`src/rtl/cms_pix28_package.sv`:
```
// Shared constants and types for the CMS pix28 command/status path.
// Holds the test numbering and the testx status encoder state/error codes.
package cms_pix28_package;

  localparam logic [3:0] test_number_1 = 4'd1;
  localparam logic [3:0] test_number_2 = 4'd2;
  localparam logic [3:0] test_number_3 = 4'd3;
  localparam logic [3:0] test_number_4 = 4'd4;

  typedef enum logic [1:0] {
    IDLE  = 2'd0,
    RUN   = 2'd1,
    DONE  = 2'd2,
    ERROR = 2'd3
  } testx_status_state_t;

  localparam logic [1:0] ERR_NONE      = 2'd0;
  localparam logic [1:0] ERR_TEST      = 2'd1;
  localparam logic [1:0] ERR_TIMEOUT   = 2'd2;
  localparam logic [1:0] ERR_COLLISION = 2'd3;

  // Maps a one-hot start vector (bit k-1 = test k) to its test number.
  function automatic logic [3:0] start_to_test_number(input logic [3:0] start);
    logic [3:0] num;
    num = 4'd0;
    case (start)
      4'b0001: num = test_number_1;
      4'b0010: num = test_number_2;
      4'b0100: num = test_number_3;
      4'b1000: num = test_number_4;
      default: num = 4'd0;
    endcase
    return num;
  endfunction

endpackage

```
`src/rtl/com_testx_watchdog.sv`:
```
// Saturating elapsed-cycle counter for one test run, with a timeout flag
// that fires on the last allowed cycle (TIMEOUT_CYCLES = 0 disables it).
module com_testx_watchdog #(
  parameter int                CNT_W          = 24,
  parameter logic [CNT_W-1:0]  TIMEOUT_CYCLES = 24'd10_000_000
) (
  input  logic             clk,
  input  logic             resetn,
  input  logic             clear,
  input  logic             enable,
  output logic [CNT_W-1:0] count,
  output logic             timeout_hit
);

  localparam logic [CNT_W-1:0] LAST_CYCLE = TIMEOUT_CYCLES - CNT_W'(1);

  // NOTE: sequential state uses non-blocking assignments so every register
  // samples the pre-edge values of its inputs.
  always_ff @(posedge clk or negedge resetn) begin
    if (!resetn) begin
      count <= '0;
    end else if (clear) begin
      count <= '0;
    end else if (enable && (count != '1)) begin
      count <= count + CNT_W'(1);
    end
  end

  generate
    if (TIMEOUT_CYCLES == '0) begin : g_no_timeout
      assign timeout_hit = 1'b0;
    end else begin : g_timeout
      assign timeout_hit = (count == LAST_CYCLE);
    end
  endgenerate

endmodule

```
`src/rtl/com_testx_status_encoder.sv`:
```
// Tracks one active test from the start/done/error strobes of the test
// engines and encodes the outcome into a sticky, fully registered status word.
module com_testx_status_encoder
  import cms_pix28_package::*;
#(
  parameter int                CNT_W          = 24,
  parameter logic [CNT_W-1:0]  TIMEOUT_CYCLES = 24'd10_000_000
) (
  input  logic             clk,
  input  logic             resetn,
  input  logic             op_code_w_reset,
  input  logic             status_clear,
  input  logic [3:0]       test_start,
  input  logic [3:0]       test_done,
  input  logic [3:0]       test_error,
  output logic             status_busy,
  output logic             status_done,
  output logic [1:0]       status_err_code,
  output logic [3:0]       status_test_number,
  output logic [CNT_W-1:0] status_cycles,
  output logic             status_end_pulse
);

  testx_status_state_t state;
  logic [3:0]          active_mask;
  logic                any_start;
  logic                hit_error;
  logic                hit_done;
  logic                timeout_hit;
  logic                wd_clear;
  logic                wd_enable;

  assign any_start = |test_start;
  assign hit_error = |(test_error & active_mask);
  assign hit_done  = |(test_done & active_mask);
  assign wd_clear  = op_code_w_reset || ((state != RUN) && any_start);
  assign wd_enable = (state == RUN);

  com_testx_watchdog #(
    .CNT_W          (CNT_W),
    .TIMEOUT_CYCLES (TIMEOUT_CYCLES)
  ) u_watchdog (
    .clk         (clk),
    .resetn      (resetn),
    .clear       (wd_clear),
    .enable      (wd_enable),
    .count       (status_cycles),
    .timeout_hit (timeout_hit)
  );

  always_ff @(posedge clk or negedge resetn) begin
    if (!resetn) begin
      state              <= IDLE;
      active_mask        <= '0;
      status_busy        <= 1'b0;
      status_done        <= 1'b0;
      status_err_code    <= ERR_NONE;
      status_test_number <= '0;
      status_end_pulse   <= 1'b0;
    end else if (op_code_w_reset) begin
      state              <= IDLE;
      active_mask        <= '0;
      status_busy        <= 1'b0;
      status_done        <= 1'b0;
      status_err_code    <= ERR_NONE;
      status_test_number <= '0;
      status_end_pulse   <= 1'b0;
    end else begin
      status_end_pulse <= 1'b0;
      if (state == RUN) begin
        // Collision beats error, error beats done, done beats timeout.
        if (any_start) begin
          state            <= ERROR;
          status_busy      <= 1'b0;
          status_err_code  <= ERR_COLLISION;
          status_end_pulse <= 1'b1;
        end else if (hit_error) begin
          state            <= ERROR;
          status_busy      <= 1'b0;
          status_err_code  <= ERR_TEST;
          status_end_pulse <= 1'b1;
        end else if (hit_done) begin
          state            <= DONE;
          status_busy      <= 1'b0;
          status_done      <= 1'b1;
          status_end_pulse <= 1'b1;
        end else if (timeout_hit) begin
          state            <= ERROR;
          status_busy      <= 1'b0;
          status_err_code  <= ERR_TIMEOUT;
          status_end_pulse <= 1'b1;
        end
      end else if (any_start) begin
        // IDLE, DONE and ERROR all accept a new start; it outranks status_clear.
        status_done <= 1'b0;
        if ($onehot(test_start)) begin
          state              <= RUN;
          active_mask        <= test_start;
          status_busy        <= 1'b1;
          status_err_code    <= ERR_NONE;
          status_test_number <= start_to_test_number(test_start);
        end else begin
          state              <= ERROR;
          active_mask        <= '0;
          status_busy        <= 1'b0;
          status_err_code    <= ERR_COLLISION;
          status_test_number <= '0;
          status_end_pulse   <= 1'b1;
        end
      end else if ((state != IDLE) && status_clear) begin
        state              <= IDLE;
        active_mask        <= '0;
        status_done        <= 1'b0;
        status_err_code    <= ERR_NONE;
        status_test_number <= '0;
      end
    end
  end

endmodule

```
`config.mk`:
```
export PLATFORM = asap7
export DESIGN_NAME = com_testx_status_encoder
export DESIGN_NICKNAME = d
export VERILOG_FILES = /design/src/rtl/cms_pix28_package.sv /design/src/rtl/com_testx_watchdog.sv /design/src/rtl/com_testx_status_encoder.sv
export SDC_FILE = /design/constraint.sdc
export NUM_CORES = 1
export LEC_CHECK = 0
export BUFFER_PORTS_ARGS = -buffer_cell BUFx2_ASAP7_75t_R
export CAP_MARGIN = 40
export CORE_MARGIN = 1
export CORE_UTILIZATION = 35
export CORNER = WC
export CTS_CLUSTER_SIZE = 25
export DETAILED_ROUTE_END_ITERATION = 12
export GPL_TIMING_DRIVEN = 0
export HOLD_SLACK_MARGIN = 12.0
export RECOVER_POWER = 50
export SLEW_MARGIN = 20
export SYNTH_ARGS = -nofsm -noshare
export SYNTH_HDL_FRONTEND = slang
export SYNTH_SLANG_ARGS = --single-unit
```
`constraint.sdc`:
```
# times in ps, capacitances in fF
create_clock -name clk -period 605 [get_ports clk]
set_clock_uncertainty 10 [all_clocks]
set_input_delay 90.75 -clock clk [delete_from_list [all_inputs] [get_ports clk]]
set_output_delay 90.75 -clock clk [all_outputs]
set_load 1 [all_outputs]
```
Word level (Yosys, flattened, before mapping)
Index checks and enable logic that the tools add are counted.
{"block": "op_classes", "add_sub_neg": 4, "n_eq_ne": 16, "n_mux": 52, "n_bitwise": 2, "reduce_logical": 18}
{"op": "24-bit two-way mux", "n": 2}
{"op": "4-bit two-way mux", "n": 9}
{"op": "2-bit two-way mux", "n": 17}
{"op": "24-bit by 1-bit adder with 24-bit output (second input constant)", "n": 1}
{"op": "24-bit == test (second input constant)", "n": 1}
{"op": "24-bit != test (second input constant)", "n": 1}
{"op": "1-bit two-way mux", "n": 23}
{"op": "3-bit one-hot mux with 4 select lines", "n": 1}
{"op": "4-bit OR reduction", "n": 3}
{"op": "5-bit != test (second input constant)", "n": 2}
{"op": "3-bit != test (second input constant)", "n": 3}
{"op": "4-bit AND", "n": 2}
{"op": "6-bit != test (second input constant)", "n": 1}
{"op": "2-bit AND reduction", "n": 3}
{"op": "3-bit nonzero test", "n": 2}
{"op": "5-bit nonzero test", "n": 1}
{"op": "1-bit by 1-bit adder with 2-bit output", "n": 2}
{"op": "4-bit by 1-bit == test with 1-bit output (second input constant)", "n": 1}
{"op": "4-bit by 2-bit == test with 1-bit output (second input constant)", "n": 1}
{"op": "4-bit by 3-bit == test with 1-bit output (second input constant)", "n": 1}
{"op": "4-bit == test (second input constant)", "n": 1}
{"op": "4-bit AND reduction", "n": 1}
{"op": "2-bit nonzero test", "n": 2}
{"op": "4-bit nonzero test", "n": 1}
{"op": "8 further kinds", "n": 10}
{"block": "word_totals", "regBits": 39, "inputBits": 16, "output_inout_bits": 33, "wordCells": 100}

Depth between registers and ports, before layout
{"block": "logic_depth", "depth_word": 7, "mapped_depth": 8, "depth_no_buf": 6}

Cells and area by module
Synthesis repeated with hierarchy kept, for this count alone.
{"block": "unflattened", "hier_cells": 256, "hier_area_um2": 34.380}
{"mod": "com_testx_watchdog", "instances": 1, "cells_per_inst": 160, "area_per_inst_um2": 21.783, "seq_area_each_um2": 9.098}
{"mod": "com_testx_status_encoder", "instances": 1, "cells_per_inst": 96, "area_per_inst_um2": 12.597, "seq_area_each_um2": 4.928}

Worst setup path before layout
OpenSTA, ideal clock, no wires.
{"block": "synth_timing", "path_type": "flip-flop to flip-flop", "startpoint": "register u_watchdog.count[16]", "endpoint": "register u_watchdog.count[21]", "setup_ps": 32.4, "t_arrival_ps": 506.9, "required_time_ps": 562.6, "setup_slack_ps": 55.7, "path_stages_with_launch": 9, "n_path_buf": 3, "period_less_slack_ps": 549.3, "path_cell_list": "DFFASRHQNx1 BUFx6f OR5x2 OR5x1 OAI21x1 OR4x2 BUFx6f OA211x2 BUFx6f"}
{"block": "synth_via", "elab_chain_len": 3, "elab_cells_between_ends": 6, "classes_between": "add/sub (1); eq/ne (1); mux (2); reduce/logical (2)"}
{"item": "start, declared", "line": "com_testx_watchdog.sv:11", "text": "output logic [CNT_W-1:0] count,"}
{"item": "start signal, assigned", "line": "com_testx_watchdog.sv:25", "text": "count <= count + CNT_W'(1);"}
{"item": "24-bit by 1-bit adder with 24-bit output / 24-bit != test (equally long branches)", "line": "com_testx_watchdog.sv:25, com_testx_watchdog.sv:24"}
{"item": "24-bit two-way mux / 1-bit logical AND (equally long branches)", "line": "com_testx_watchdog.sv:24", "text": "end else if (enable && (count != '1)) begin"}
{"item": "24-bit two-way mux / 2-bit nonzero test (equally long branches)"}
Parallel ways exist; a longest one is shown, timed or not. The select of a mux whose other input is x is not followed.
A chain may end at the register's enable or synchronous reset.

Worst setup path in the final report
Ends and elaborated chain as after synthesis.

==> impl_metrics.env <==
export IMPL_p_clk_frac=0.390
export IMPL_setup_viol=0
export IMPL_ys_warnings_count=1
export IMPL_syn_to_final_growth_pct=24.9
export IMPL_max_slew_margin_rel=0.674
export IMPL_drv_cap=0
export IMPL_pwr_share_comb=0.228
export IMPL_hold_path_class="input port to async pin"
export IMPL_coreArea_um2=90.3
export IMPL_port_buffers=46
export IMPL_cts_sinks=37
export IMPL_synthTopCellsByArea="DFFASRHQNx1 43%, OAI21x1 5.8%, INVx1 5.6%"
export IMPL_cpMostUsedCell="BUFx6f"
export IMPL_n_antenna_cell=0
export IMPL_die_w_um=11.6
export IMPL_num_vias=2403
export IMPL_power_uw=96.7
export IMPL_intPower_uw=63.3
export IMPL_post_cts_repair_setup_buffers=0
export IMPL_fmax_mhz=1700
export IMPL_fin_crit_ps=589
export IMPL_drive_gt1_frac=0.333
export IMPL_synth_area_um2=32.3
export IMPL_seq_power_share=0.382
export IMPL_syn_avg_cell_area_um2=0.136
export IMPL_crit_arrival_ps=632
export IMPL_critPathSlowestCell="DFFASRHQNx1"
export IMPL_syn_inst=237
export IMPL_setup_ws_ps=16.0
export IMPL_drt_wl_total_um=659
export IMPL_viasPerCell=6.01
export IMPL_crit_chain="BUFx6f -> OR5x2 -> OR5x1 -> OAI21x1 -> OR4x2 -> BUFx6f -> OA211x2 -> BUFx6f"
export IMPL_die_h_um=11.6
export IMPL_register_area_um2=14.0
export IMPL_crit_required_ps=648
export IMPL_die_area_um2=135
export IMPL_setup_tns_ps=0
export IMPL_grt_pass1_wl_um=1070
export IMPL_ys_seq_area_frac=0.435
export IMPL_dp_hpwl_um=513
export IMPL_grt_ovfl_total=0
export IMPL_clk_latency_ps=80
export IMPL_end_kind="flip-flop"
export IMPL_wire_per_inst_um=1.65
export IMPL_clkTransAtPathRegs_ps=54
export IMPL_num_io_pins=49
export IMPL_cp_start_kind="flip-flop"
export IMPL_grt_start_max_net_pins=16
export IMPL_synth_top_area_frac=0.435
export IMPL_cp_max_fo=10
export IMPL_hold_buffers=1
export IMPL_fp_row_count=35
export IMPL_drc=0
export IMPL_ir_drop_uv=914
export IMPL_synth_seq_cells=37
export IMPL_fill_cells=497
export IMPL_drv_slew=0
export IMPL_numCtsBuffers=5
export IMPL_pre_cts_slack_ps=22.6
export IMPL_firstDrtPassIters=4
export IMPL_p_sw_frac=0.341
export IMPL_synth_largest_area_cell="DFFASRHQNx1"
export IMPL_critPathKind="flip-flop to flip-flop"
export IMPL_cts_root_buffer="BUFx2"
export IMPL_track_usage=0.0608
export IMPL_cts_tree="done"
export IMPL_tightestPinTransition_ps=104
export IMPL_multi_input_area_um2=15.0
export IMPL_drt_iter0_drc=41
export IMPL_p_leak_nw=442
export IMPL_start_util=0.357
export IMPL_rsz0062_at_grt="no"
export IMPL_synth_cell_types=33
export IMPL_ctsResizeCount=0
export IMPL_max_stage_delay_ps=102
export IMPL_status="complete, no violations"
export IMPL_cts_buffer_depth=2
export IMPL_antenna_left=0
export IMPL_grt_pass1_vias=2340
export IMPL_nets=345
export IMPL_pwr_density_cell_nw_per_um2=2400
export IMPL_hold_viol_final=0
export IMPL_switching_power_uw=33.0
export IMPL_finalWeightedCongestion=0.563
export IMPL_final_period_utilization=0.974
export IMPL_htree_num_levels=2
## worst paths after layout
kind | start | to | slack (ps) | depth (start not counted)
hold / removal | resetn | status_done$_DFFE_PN0P_ | 17 | 2
setup reg to reg | u_watchdog.count[16]$_DFFE_PN0P_ | u_watchdog.count[21]$_DFFE_PN0P_ | 16 | 8
hold reg to reg | u_watchdog.count[23]$_DFFE_PN0P_ | u_watchdog.count[23]$_DFFE_PN0P_ | 80 | 1
max in group asynchronous | resetn | u_watchdog.count[12]$_DFFE_PN0P_ | 363 | 4
min in group clk | test_start[2] | active_mask[2]$_DFFE_PN0P_ | 35 | 2
setup / recovery | u_watchdog.count[16]$_DFFE_PN0P_ | u_watchdog.count[21]$_DFFE_PN0P_ | 16 | 8
## per-stage QoR
| stage | instances | instance area [um2] | utilization | hold WS [ps] |
|---|---|---|---|---|
| 5_1_grt | 400 | 40.3 | 0.446 | 14.6 |
| 6_report | 400 | 40.3 | 0.446 | 17.1 |
| 2_1_floorplan | 273 | 33.8 | - | 52.5 |
| 3_3_place_gp | 389 | 39.2 | 0.434 | 80.8 |
| 3_5_place_dp | 391 | 39.6 | 0.438 | 82.4 |
| 4_1_cts | 400 | 40.5 | 0.448 | 17.3 |
## state kept, by name, indices dropped and copies added (netlist names)
signal,flops
active_mask,4
status_end_pulse,1
state,2
status_test_number,2
status_busy,1
u_watchdog.count,24
status_done,1
status_err_code,2
## cells by family after synthesis
family,share of synthesized area
adders and majority gates,0.00407
xor gates and xnor gates,0.0199
and+or+nand+nor,0.221
DFF,0.435
buffers and inverters,0.0962
AOI/OAI and AO/OA,0.221
other,0.00271
## layout by cell type (no fill, tap or decap)
cell type	n
OR3x1	15
OAI21x1	16
INVx1	41
XOR2x2	1
AO22x1	9
NOR2x1	7
BUFx2	63
OR4x1	6
AOI22x1	1
OR5x1	1
AOI221x1	1
AND2x2	5
OR2x2	9
TIEHIx1	37
TIELOx1	1
AOI21x1	8
AO221x1	1
DFFASRHQNx1	37
XNOR2x2	3
AND4x1	3
OA21x2	9
AND5x1	1
MAJx2	1
NOR3x1	1
OA211x2	5
BUFx6f	5
OR2x4	3
BUFx10	2
OR5x2	1
AO32x1	1
NAND2x1	9
AO21x1	12
AND3x1	12
OR4x2	3
## per-layer routing
metal	global-route usage	vias up	wire length, um
M7	0	-	0
M6	0	0	0
M5	0.0251	0	40
M4	0.0204	44	40
M3	0.124	108	315
M2	0.128	1305	262
M1	-	946	-
## worst max-delay path, delay by kind of cell, from the launching register on
kind                   cells  cell delay [ps]
flip-flops                 1              102
AO/OA/AOI/OAI              2               98
buffers and inverters      3              105
AND/OR/NAND/NOR            3              247
## power groups by stage
| stage | Sequential, mW | Clock (mW) | Combinational (mW) |
|---|---|---|---|
| floorplan | 0.0380 | 0 | 0.0158 |
| global placement | 0.0382 | 0 | 0.0217 |
| detailed placement | 0.0381 | 0 | 0.0224 |
| CTS | 0.0370 | 0.0387 | 0.0225 |
| global route | 0.0371 | 0.0400 | 0.0236 |
| finish | 0.0370 | 0.0377 | 0.0221 |
## Yosys cell counts
cell type	count
OR2x4	3
OA21x2	9
AOI221x1	1
INVx1	41
BUFx2	8
TIELOx1	1
OR5x1	1
AND2x2	5
OR2x2	9
XNOR2x2	3
AO21x1	12
NAND2x1	9
OR3x1	15
BUFx6f	5
OR4x2	3
OR4x1	6
AND3x1	12
XOR2x2	1
AOI22x1	1
OR5x2	1
NOR3x1	1
AO22x1	9
TIEHIx1	1
AO32x1	1
OAI21x1	16
DFFASRHQNx1	37
MAJx2	1
OA211x2	5
AOI21x1	8
NOR2x1	7
AND4x1	3
AND5x1	1
AO221x1	1
## layout make-up
type | instances | area share
sequential | 37 | 0.348
multi-input combinational | 144 | 0.373
timing repair buffer | 49 | 0.0886
clock buffer | 8 | 0.0210
inverter | 41 | 0.0445
tap | 70 | 0.0507
buffer | 13 | 0.0326
tie | 38 | 0.0412
No activity file was read; power rests on OpenSTA's default activity.
